[src/rtl/bus_datapath_pkg.sv]
// Shared definitions for the bus datapath: bus source indices for the
// non-register sources, the number of those sources, and the memory FSM states.
package bus_datapath_pkg;

    // Non-register bus sources. A lower index means higher priority.
    // All of them rank below the general registers.
    localparam int SRC_HI       = 0;
    localparam int SRC_LO       = 1;
    localparam int SRC_ZHI      = 2;
    localparam int SRC_ZLO      = 3;
    localparam int SRC_PC       = 4;
    localparam int SRC_MDR      = 5;
    localparam int SRC_INPORT   = 6;
    localparam int SRC_IMM      = 7;
    localparam int NSRC_SPECIAL = 8;

    typedef enum logic [1:0] {
        MEM_IDLE = 2'd0,
        MEM_RD   = 2'd1,
        MEM_WR   = 2'd2
    } mem_state_t;

endpackage

[src/rtl/bus_datapath_p_if.sv]
// Memory handshake bundle between the datapath (master) and the memory (slave).
interface bus_datapath_p_if #(
    parameter int DATA_W = 32,
    parameter int ADDR_W = 9
);
    logic              mem_req;
    logic              mem_we;
    logic [ADDR_W-1:0] mem_addr;
    logic [DATA_W-1:0] mem_wdata;
    logic [DATA_W-1:0] mem_rdata;
    logic              mem_ack;

    modport master (
        output mem_req, mem_we, mem_addr, mem_wdata,
        input  mem_rdata, mem_ack
    );

    modport slave (
        input  mem_req, mem_we, mem_addr, mem_wdata,
        output mem_rdata, mem_ack
    );
endinterface

[src/rtl/bus_datapath_mem_ctrl.sv]
// Memory transfer sequencer for the bus datapath.
//
//   state    | meaning
//   ---------+-----------------------------------------------------
//   MEM_IDLE | no transfer; accepts mem_rd (priority) or mem_wr
//   MEM_RD   | read outstanding; mem_ack loads MDR and returns to idle
//   MEM_WR   | write outstanding; mem_ack returns to idle
module bus_datapath_mem_ctrl
    import bus_datapath_pkg::*;
(
    input  logic clk,
    input  logic clr,
    input  logic mem_rd,
    input  logic mem_wr,
    input  logic mem_ack,
    output logic mem_req,
    output logic mem_we,
    output logic mem_busy,
    output logic mem_done,
    output logic rdata_load
);

    mem_state_t state_q;
    mem_state_t state_d;
    logic       done_d;

    // State register; mem_done is registered so it pulses the cycle after the ack edge.
    always_ff @(posedge clk or posedge clr) begin
        if (clr) begin
            state_q  <= MEM_IDLE;
            mem_done <= 1'b0;
        end else begin
            state_q  <= state_d;
            mem_done <= done_d;
        end
    end

    // Next-state and handshake outputs; mem_ack in idle is simply not looked at.
    always_comb begin
        state_d    = state_q;
        done_d     = 1'b0;
        mem_req    = 1'b0;
        mem_we     = 1'b0;
        mem_busy   = 1'b0;
        rdata_load = 1'b0;
        case (state_q)
            MEM_IDLE: begin
                if (mem_rd)      state_d = MEM_RD;
                else if (mem_wr) state_d = MEM_WR;
            end
            MEM_RD: begin
                mem_req  = 1'b1;
                mem_busy = 1'b1;
                if (mem_ack) begin
                    rdata_load = 1'b1;
                    done_d     = 1'b1;
                    state_d    = MEM_IDLE;
                end
            end
            MEM_WR: begin
                mem_req  = 1'b1;
                mem_we   = 1'b1;
                mem_busy = 1'b1;
                if (mem_ack) begin
                    done_d  = 1'b1;
                    state_d = MEM_IDLE;
                end
            end
            default: state_d = MEM_IDLE;
        endcase
    end

endmodule

[src/rtl/bus_datapath_p.sv]
// Bus-oriented datapath: general registers, Y/Z/HI/LO/PC/MAR/MDR, I/O ports,
// a priority bus mux and a memory handshake through bus_datapath_mem_ctrl.
// Optional bus-conflict detector: define BUS_DATAPATH_CONFLICT_CHECK_EN.
module bus_datapath_p
    import bus_datapath_pkg::*;
#(
    parameter int              DATA_W = 32,
    parameter int              NREG   = 16,
    parameter int              ADDR_W = 9,
    parameter logic [DATA_W-1:0] PC_RST = '0
) (
    input  logic                clk,
    input  logic                clr,
    input  logic [NREG-1:0]     reg_in,
    input  logic [NREG-1:0]     reg_out,
    input  logic                ba_out,
    input  logic                pc_in,
    input  logic                pc_out,
    input  logic                inc_pc,
    input  logic                y_in,
    input  logic                zlo_in,
    input  logic                zhi_in,
    input  logic                zlo_out,
    input  logic                zhi_out,
    input  logic                hi_in,
    input  logic                hi_out,
    input  logic                lo_in,
    input  logic                lo_out,
    input  logic                mdr_in,
    input  logic                mdr_out,
    input  logic                mar_in,
    input  logic                inport_out,
    input  logic                imm_out,
    input  logic                outport_in,
    input  logic [DATA_W-1:0]   imm_data,
    input  logic [DATA_W-1:0]   inport_data,
    input  logic                mem_rd,
    input  logic                mem_wr,
    bus_datapath_p_if.master    mem,
    output logic                mem_busy,
    output logic                mem_done,
    output logic [DATA_W-1:0]   alu_a,
    output logic [DATA_W-1:0]   alu_b,
    input  logic [2*DATA_W-1:0] alu_c,
    output logic [DATA_W-1:0]   bus,
    output logic [DATA_W-1:0]   outport_data,
    output logic                bus_err
);

    localparam logic [DATA_W-1:0] ONE = 1;

    logic [DATA_W-1:0]       regs [NREG];
    logic [DATA_W-1:0]       y_q, hi_q, lo_q, zhi_q, zlo_q, pc_q, mdr_q, inport_q, outport_q;
    logic [ADDR_W-1:0]       mar_q;
    logic [DATA_W-1:0]       bus_v;
    logic [NSRC_SPECIAL-1:0] spec_out;
    logic [DATA_W-1:0]       spec_val [NSRC_SPECIAL];
    logic                    rdata_load;

    assign spec_out[SRC_HI]     = hi_out;
    assign spec_out[SRC_LO]     = lo_out;
    assign spec_out[SRC_ZHI]    = zhi_out;
    assign spec_out[SRC_ZLO]    = zlo_out;
    assign spec_out[SRC_PC]     = pc_out;
    assign spec_out[SRC_MDR]    = mdr_out;
    assign spec_out[SRC_INPORT] = inport_out;
    assign spec_out[SRC_IMM]    = imm_out;

    // Values of the non-register sources, indexed like spec_out.
    always_comb begin
        spec_val[SRC_HI]     = hi_q;
        spec_val[SRC_LO]     = lo_q;
        spec_val[SRC_ZHI]    = zhi_q;
        spec_val[SRC_ZLO]    = zlo_q;
        spec_val[SRC_PC]     = pc_q;
        spec_val[SRC_MDR]    = mdr_q;
        spec_val[SRC_INPORT] = inport_q;
        spec_val[SRC_IMM]    = imm_data;
    end

    // Priority bus mux: scan lowest priority first so higher ones override; R0 reads as 0 with ba_out.
    always_comb begin
        bus_v = '0;
        for (int i = NSRC_SPECIAL - 1; i >= 0; i--)
            if (spec_out[i]) bus_v = spec_val[i];
        for (int i = NREG - 1; i >= 0; i--)
            if (reg_out[i]) bus_v = regs[i];
        if (reg_out[0] && ba_out) bus_v = '0;
    end

    // General register file; several registers may load from the bus in one cycle.
    always_ff @(posedge clk or posedge clr) begin
        if (clr) begin
            for (int i = 0; i < NREG; i++) regs[i] <= '0;
        end else begin
            for (int i = 0; i < NREG; i++)
                if (reg_in[i]) regs[i] <= bus_v;
        end
    end

    // Special registers; MAR/MDR bus loads are blocked while a transfer is outstanding.
    always_ff @(posedge clk or posedge clr) begin
        if (clr) begin
            y_q       <= '0;
            hi_q      <= '0;
            lo_q      <= '0;
            zhi_q     <= '0;
            zlo_q     <= '0;
            pc_q      <= PC_RST;
            mdr_q     <= '0;
            mar_q     <= '0;
            inport_q  <= '0;
            outport_q <= '0;
        end else begin
            inport_q <= inport_data;
            if (y_in)       y_q       <= bus_v;
            if (hi_in)      hi_q      <= bus_v;
            if (lo_in)      lo_q      <= bus_v;
            if (outport_in) outport_q <= bus_v;
            if (zhi_in)     zhi_q     <= alu_c[2*DATA_W-1:DATA_W];
            if (zlo_in)     zlo_q     <= alu_c[DATA_W-1:0];
            if (pc_in)       pc_q <= bus_v;
            else if (inc_pc) pc_q <= pc_q + ONE;
            if (rdata_load)                mdr_q <= mem.mem_rdata;
            else if (mdr_in && !mem_busy)  mdr_q <= bus_v;
            if (mar_in && !mem_busy)       mar_q <= bus_v[ADDR_W-1:0];
        end
    end

    bus_datapath_mem_ctrl u_mem_ctrl (
        .clk        (clk),
        .clr        (clr),
        .mem_rd     (mem_rd),
        .mem_wr     (mem_wr),
        .mem_ack    (mem.mem_ack),
        .mem_req    (mem.mem_req),
        .mem_we     (mem.mem_we),
        .mem_busy   (mem_busy),
        .mem_done   (mem_done),
        .rdata_load (rdata_load)
    );

    assign mem.mem_addr  = mar_q;
    assign mem.mem_wdata = mdr_q;
    assign bus           = bus_v;
    assign alu_a         = y_q;
    assign alu_b         = bus_v;
    assign outport_data  = outport_q;

`ifdef BUS_DATAPATH_CONFLICT_CHECK_EN
    localparam int NSRC = NREG + NSRC_SPECIAL;
    localparam logic [NSRC-1:0] SRC_ONE = 1;

    logic [NSRC-1:0] src_vec;
    logic            multi_src;

    assign src_vec   = {spec_out, reg_out};
    assign multi_src = (src_vec & (src_vec - SRC_ONE)) != '0;

    // Sticky conflict flag: set on the edge after any multi-driver cycle.
    always_ff @(posedge clk or posedge clr) begin
        if (clr) bus_err <= 1'b0;
        else     bus_err <= bus_err | multi_src;
    end
`else
    assign bus_err = 1'b0;
`endif

endmodule

[src/flat_wrapper.sv]
// flat-port wrapper written by rule: the top's interface ports become plain ports
module bus_datapath_p_flat import bus_datapath_pkg::*;
#(
    parameter int              DATA_W = 32,
    parameter int              NREG   = 16,
    parameter int              ADDR_W = 9,
    parameter logic [DATA_W-1:0] PC_RST = '0
)
  (clk, clr, reg_in, reg_out, ba_out, pc_in, pc_out, inc_pc, y_in, zlo_in, zhi_in, zlo_out, zhi_out, hi_in, hi_out, lo_in, lo_out, mdr_in, mdr_out, mar_in, inport_out, imm_out, outport_in, imm_data, inport_data, mem_rd, mem_wr, mem_busy, mem_done, alu_a, alu_b, alu_c, bus, outport_data, bus_err, mem_mem_req, mem_mem_we, mem_mem_addr, mem_mem_wdata, mem_mem_rdata, mem_mem_ack);
  bus_datapath_p_if #(.DATA_W(DATA_W), .ADDR_W(ADDR_W)) mem_i ();
  input  logic clk;
  input  logic clr;
  input  logic [NREG-1:0] reg_in;
  input  logic [NREG-1:0] reg_out;
  input  logic ba_out;
  input  logic pc_in;
  input  logic pc_out;
  input  logic inc_pc;
  input  logic y_in;
  input  logic zlo_in;
  input  logic zhi_in;
  input  logic zlo_out;
  input  logic zhi_out;
  input  logic hi_in;
  input  logic hi_out;
  input  logic lo_in;
  input  logic lo_out;
  input  logic mdr_in;
  input  logic mdr_out;
  input  logic mar_in;
  input  logic inport_out;
  input  logic imm_out;
  input  logic outport_in;
  input  logic [DATA_W-1:0] imm_data;
  input  logic [DATA_W-1:0] inport_data;
  input  logic mem_rd;
  input  logic mem_wr;
  output logic mem_busy;
  output logic mem_done;
  output logic [DATA_W-1:0] alu_a;
  output logic [DATA_W-1:0] alu_b;
  input  logic [2*DATA_W-1:0] alu_c;
  output logic [DATA_W-1:0] bus;
  output logic [DATA_W-1:0] outport_data;
  output logic bus_err;
  output wire logic [$bits(mem_i.mem_req)-1:0] mem_mem_req;
  output wire logic [$bits(mem_i.mem_we)-1:0] mem_mem_we;
  output wire logic [$bits(mem_i.mem_addr)-1:0] mem_mem_addr;
  output wire logic [$bits(mem_i.mem_wdata)-1:0] mem_mem_wdata;
  input wire logic [$bits(mem_i.mem_rdata)-1:0] mem_mem_rdata;
  input wire logic [$bits(mem_i.mem_ack)-1:0] mem_mem_ack;
  assign mem_mem_req = mem_i.mem_req;
  assign mem_mem_we = mem_i.mem_we;
  assign mem_mem_addr = mem_i.mem_addr;
  assign mem_mem_wdata = mem_i.mem_wdata;
  assign mem_i.mem_rdata = mem_mem_rdata;
  assign mem_i.mem_ack = mem_mem_ack;
  bus_datapath_p #(.DATA_W(DATA_W), .NREG(NREG), .ADDR_W(ADDR_W), .PC_RST(PC_RST)) u_core (.clk(clk), .clr(clr), .reg_in(reg_in), .reg_out(reg_out), .ba_out(ba_out), .pc_in(pc_in), .pc_out(pc_out), .inc_pc(inc_pc), .y_in(y_in), .zlo_in(zlo_in), .zhi_in(zhi_in), .zlo_out(zlo_out), .zhi_out(zhi_out), .hi_in(hi_in), .hi_out(hi_out), .lo_in(lo_in), .lo_out(lo_out), .mdr_in(mdr_in), .mdr_out(mdr_out), .mar_in(mar_in), .inport_out(inport_out), .imm_out(imm_out), .outport_in(outport_in), .imm_data(imm_data), .inport_data(inport_data), .mem_rd(mem_rd), .mem_wr(mem_wr), .mem(mem_i), .mem_busy(mem_busy), .mem_done(mem_done), .alu_a(alu_a), .alu_b(alu_b), .alu_c(alu_c), .bus(bus), .outport_data(outport_data), .bus_err(bus_err));
endmodule
[config.mk]
export PLATFORM = ihp-sg13g2
export DESIGN_NAME = bus_datapath_p_flat
export DESIGN_NICKNAME = d
export VERILOG_FILES = /design/src/rtl/bus_datapath_pkg.sv /design/src/rtl/bus_datapath_p_if.sv /design/src/rtl/bus_datapath_mem_ctrl.sv /design/src/rtl/bus_datapath_p.sv /design/src/flat_wrapper.sv
export SDC_FILE = /design/constraint.sdc
export NUM_CORES = 2
export LEC_CHECK = 0
export BUFFER_PORTS_ARGS = -buffer_cell sg13g2_buf_2
export CORE_ASPECT_RATIO = 2
export CORE_UTILIZATION = 30
export CTS_CLUSTER_DIAMETER = 40
export DETAILED_ROUTE_END_ITERATION = 10
export PLACE_DENSITY = 0.58
export REMOVE_ABC_BUFFERS = 1
export SYNTH_ARGS = -nofsm -noshare
export SYNTH_HDL_FRONTEND = slang
export SYNTH_SLANG_ARGS = --single-unit
export TNS_END_PERCENT = 5
[constraint.sdc]
create_clock -name clk -period 16.8 [get_ports clk]
set_clock_uncertainty 0.05 [all_clocks]
set_input_delay 0.84 -clock clk [delete_from_list [all_inputs] [get_ports clk]]
set_output_delay 0.84 -clock clk [all_outputs]
set_load 0.05 [all_outputs]
== Word-level counts from Yosys, hierarchy flattened ==
Index checks and enable logic that the tools add are counted.
Cells by class
  add/sub/neg operators: 1
  eq/ne operators: 4
  mux-type cells: 38
  reduce and logical (&&, ||, !) cells: 9
Operators with widths (count)
  2-to-1 mux 32 bit: 29
  adder 32 x 1 -> 32 bit (second input constant): 1
  2-to-1 mux 2 bit: 3
  2-to-1 mux 1 bit: 5
  one-hot mux 2 bit (2 select lines): 1
  nonzero test 2 bit: 2
  logical AND 1 bit: 3
  != test 3 bit (second input constant): 1
  == test 2 x 1 -> 1 bit (second input constant): 1
  == test 2 bit (second input constant): 1
  zero test 2 bit: 1
  != test 2 x 1 -> 1 bit (second input constant): 1
  AND reduction 2 bit: 1
  OR reduction 2 bit: 1
  zero test 1 bit: 1
Word-level totals
  flip-flop bits (word level): 812
  input bits: 216
  output and inout port bits: 174
  word-level logic and storage cells: 80

== Logic depth before layout (Yosys ltp) ==
  depth in word-level cells: 27
  depth in mapped cells: 14
  depth with buffers taken out: 7

== By module ==
A second synthesis with hierarchy kept.
Second synthesis, totals
  cells, all modules: 5780
  area, all modules: 86477.6 µm²
By module, submodules not included
  bus_datapath_p: instances 1, cells an instance 5764, area each 86209.0 µm², sequential area each 39631.9 µm²
  bus_datapath_mem_ctrl: instances 1, cells an instance 16, area each 268.5 µm², sequential area each 147.0 µm²

== Worst setup path after synthesis ==
Ideal clock, no wire load.
  kind: in2out
  start point: input pc_out
  end point: output bus[3]
  arrival time: 2332 ps
  required time: 15910 ps
  setup slack: 13578 ps
  stages on the path: 12
  path buffers: 6
  cell sequence: buf_2 -> or2_1 -> buf_2 -> buf_2 -> nor4_1 -> o21ai_1 -> a221oi_1 -> a221oi_1 -> buf_4 -> buf_2 -> inv_1 -> buf_1
Between the ends
  cells in the longest elaborated chain, start to end: 22
RTL lines
  from (decl): RTL line flat_wrapper.sv:17  | input logic pc_out;
  2-to-1 mux 32 bit (5 in a row): RTL line bus_datapath_p.sv:85  | if (spec_out[i]) bus_v = spec_val[i];
  2-to-1 mux 32 bit (16 in a row): RTL line bus_datapath_p.sv:87  | if (reg_out[i]) bus_v = regs[i];
  2-to-1 mux 32 bit: RTL line bus_datapath_p.sv:88  | if (reg_out[0] && ba_out) bus_v = '0;
  to (decl): RTL line flat_wrapper.sv:43  | output logic [DATA_W-1:0] bus;
Every way passes these cells.

== Final worst setup path ==
  start point: input reg_out[9]
  end point: output alu_b[17]
Between the ends
  cells in the longest elaborated chain, start to end: 11
RTL lines
  from (decl): RTL line flat_wrapper.sv:14  | input logic [NREG-1:0] reg_out;
  2-to-1 mux 32 bit (10 in a row): RTL line bus_datapath_p.sv:87
  2-to-1 mux 32 bit: RTL line bus_datapath_p.sv:88
  to (decl): RTL line flat_wrapper.sv:41  | output logic [DATA_W-1:0] alu_b;
Every way passes these cells.

==> summary.txt <==
Worst setup path
  – Worst reg-to-reg setup slack: 14160 ps
  – Critical path's slowest cell: a221oi_1
  – Crit-path most repeated cell: buf_1
  – Max FO, Critical Path: 8
  – Startpoint class of the critical path: input port
  – CP arrival: 3520 ps
  – CP required: 15910 ps
  – Reg2reg path depth: 10
  – RR Endpoint: u_core.regs[303]
  – FF-to-FF Start: u_core.regs[143]
  – Critical path type: input port to output port
  – Critical Path End Type: output port
  – Buffers & Inverters on Critical Path: 5
  – CP cell instances: buf_2 > buf_1 > or2_1 > buf_1 > buf_1 > a21o_1 > a221oi_1 > nand4_1 > a221oi_1 > a21oi_2 > buf_2
  – Delay-heaviest family, CP: compound AO/OA/AOI/OAI gates
  – CP peak stage delay: 410 ps

Synth
  – Simple-gate share of the synthesized area: 0.1265
  – Mux share of post-synthesis cell area: 0.1003
  – Post-synthesis compound-gate area fraction: 0.1442
  – Synth warn: 1
  – Yosys top cell by area: dfrbpq_1
  – Post-synthesis register bit count: 812
  – Mapped Area: 0.07270 mm^2
  – XOR/XNOR share of the synthesized area: 0.006390
  – Top-count cell post-synth: dfrbpq_1
  – Ys flop type: dfrbpq_1
  – Post-synth top cells: dfrbpq_1, mux2_1, a21oi_1
  – Part of the Yosys area used for sequential elements: 0.5472
  – Syn_area_per_cell: 18.53 um^2
  – Post-Synthesis Cells: 3924
  – Main combinational cell family by area after synthesis: compound AO/OA/AOI/OAI gates
  – Synth top area share: 0.5472
  – Top post-synthesis cells by area: dfrbpq_1, mux2_1, a21oi_1, a221oi_1, o21ai_1
  – Synth cell types: 33

CTS
  – Max clock buf depth: 4
  – CTS Buf Count: 167
  – Setup repair bufs after CTS: 0
  – CTS Sinks: 812
  – H-tree Lvls: 5
  – CTS Hold Buffers Added: 0
  – Clock latency at the later pin of the worst-skew pair: 430 ps
  – Reg clk slew, reported paths: 20 ps
  – Root Buffer: buf_16
  – # resized after CTS: 0
  – CTS tree: done

GRT
  – Largest net degree at the start of global routing: 17
  – GRT Overall Usage: 0.09337
  – Initial antenna violation count: 2
  – First-pass GRT wire length: 289.8 mm
  – Vias in the first global route: 33.28k
  – GRT Residual Overflow: 0

Drt
  – Via count: 33.91k
  – Vias per std cell: 7.254
  – DR DRC count: 0
  – Routed wire length: 206.1 mm
  – Final ANT Viol Nets: 0
  – DR iter-0 viols: 2858
  – Wirelength per Cell: 44.09 um
  – First-pass DRT Iterations: 5

STA
  – RSZ-0062 raised after global routing: false
  – Worst-Margin Slew: 1020 ps
  – Final Hold Vio Count: 0
  – Tcrit/Tclk final: 0.2627
  – Fmax: 0.2266 GHz
  – Min Tclk post-route: 4414 ps
  – Setup TNS: 0 ps
  – Max-fanout violation count: 2
  – Max-slew headroom at the worst pin: 0.5933
  – Final Max Slew Viols: 0
  – Setup violators final: 0

Die
  – Die height: 731.2 um
  – Die ar.: 0.2801 mm^2
  – Starting density of the core: 0.3024
  – Die width: 383.1 um
  – FP Rows: 183
  – Io pins: 390
  – Core area: 0.2404 mm^2
  – Tapcell Cnt: 0

Outcome
  – Failing checks: fanout limit
  – Status: finished with violations

Finish
  – Fillers: 15.11k
  – Finished Core Util: 0.3531
  – Area delta synth->final: 16.77%
  – Nets: 4822
  – Share of cells above drive strength 1: 0.1325

Power
  – VDD IR max: 1.435 mV
  – Power density cells: 74.91 mW/mm^2
  – LEAKAGE: 10280 nW

Placement
  – # port buffers: 388
  – Final GP Congestion: 0.5433
  – DP HPWL: 167.8 mm

Hold path
  – Worst hold path cell count: 2
  – Hold endpoint: u_core.mem.mem_addr[2]
  – Hold Crit Class: flip-flop to flip-flop
  – Hold_sp: u_core.mem.mem_addr[2]

Run
  – Max_cap viols: 0
-- worst register-to-register path: cells and delay by family (launching register included) --
kind	cells	stage delay, ps
AOI/OAI and AO/OA	5	1160
muxes	1	180
buffers and inverters	3	710
and+or+nand+nor	1	250
DFF	1	180
-- through the flow --
stage | cell area, um^2 | hold WS [ps] | instances | setup slack [ps] | total power [mW]
floorplan | 68190 | 210.7 | 3460 | 2098 | 3.756
global placement | 75990 | 222.2 | 4437 | 12430 | 3.983
detailed placement | 75990 | 227.1 | 4437 | 12390 | 3.992
CTS | 84840 | 232.3 | 4665 | 12390 | 6.361
global route | 84840 | 240.7 | 4665 | 12150 | 6.533
finish | 84880 | 230.2 | 4674 | 12390 | 6.358
-- cell usage in the layout, fill, tap and decap left out, types with 28 or more instances in the layout --
master    count
nand4_1      34
dfrbpq_1    812
buf_16      184
a21oi_1     361
and2_1       45
buf_1       589
a22oi_1      75
a221oi_1    217
nor2_1      324
nand2b_1     77
nor3_1       48
a21o_1       50
nand3b_1     70
inv_1       187
buf_2       388
nand2_1     196
nand3_1      36
nor4_1       28
nor2b_1     128
o21ai_1     273
mux2_1      402
-- worst max path at each step --
| stage | from | end | slack, ps | cells after the start |
|---|---|---|---|---|
| finish | reg_out[9] | alu_b[17] | 12390 | 11 |
| global route | reg_out[10] | alu_b[3] | 12150 | 14 |
| CTS | reg_out[8] | alu_b[8] | 12390 | 14 |
| detailed placement | reg_out[8] | alu_b[8] | 12390 | 14 |
| global placement | reg_out[10] | alu_b[3] | 12430 | 14 |
| floorplan | clr | u_core.alu_a[0] | 2100 | 1 |
-- area by class of cell --
type	instances	area (um^2)	area share
Inverter	177	970.7	0.01144
Sequential cell	812	39780	0.4686
Clock buffer	196	8629	0.1017
Tie cell	1	7.258	0.00008550
Multi-Input combinational cell	2470	27440	0.3232
Antenna cell	9	48.99	0.0005771
Clock inverter	32	217.7	0.002565
Timing Repair Buffer	977	7795	0.09183
-- per-layer routing --
layer / up-vias / track usage / wire length, um
Metal5: - / 0 / 28
Metal4: 7 / 0.007463 / 14280
Metal3: 1442 / 0.1290 / 80430
Metal2: 16601 / 0.2495 / 111300
Metal1: 15855 / - / -
-- flip-flops by register name, summed over array words and instances (netlist names) --
name                        flops
u_core.pc_q                    32
u_core.hi_q                    32
u_core.zlo_q                   32
u_core.zhi_q                   32
u_core.u_mem_ctrl.state_q       2
u_core.outport_data            32
u_core.u_mem_ctrl.mem_done      1
u_core.mem.mem_addr             9
u_core.mem.mem_wdata           32
u_core.inport_q                32
u_core.lo_q                    32
u_core.alu_a                   32
u_core.regs                   512
-- power by group --
part | internal [mW] | switching, mW | total, mW
Clock | 1.65 | 0.723 | 2.39
Sequential | 3.01 | 0.139 | 3.15
Combinational | 0.289 | 0.538 | 0.828
Total | 4.95 | 1.40 | 6.36
-- cells by family after synthesis --
logic type,Yosys count
multiplexers,402
flip-flops,812
AO/OA/AOI/OAI,985
AND/OR/NAND/NOR,1051
other,1
buffers and inverters,641
XOR/XNOR,32
Power figures use the tool's default switching activity.
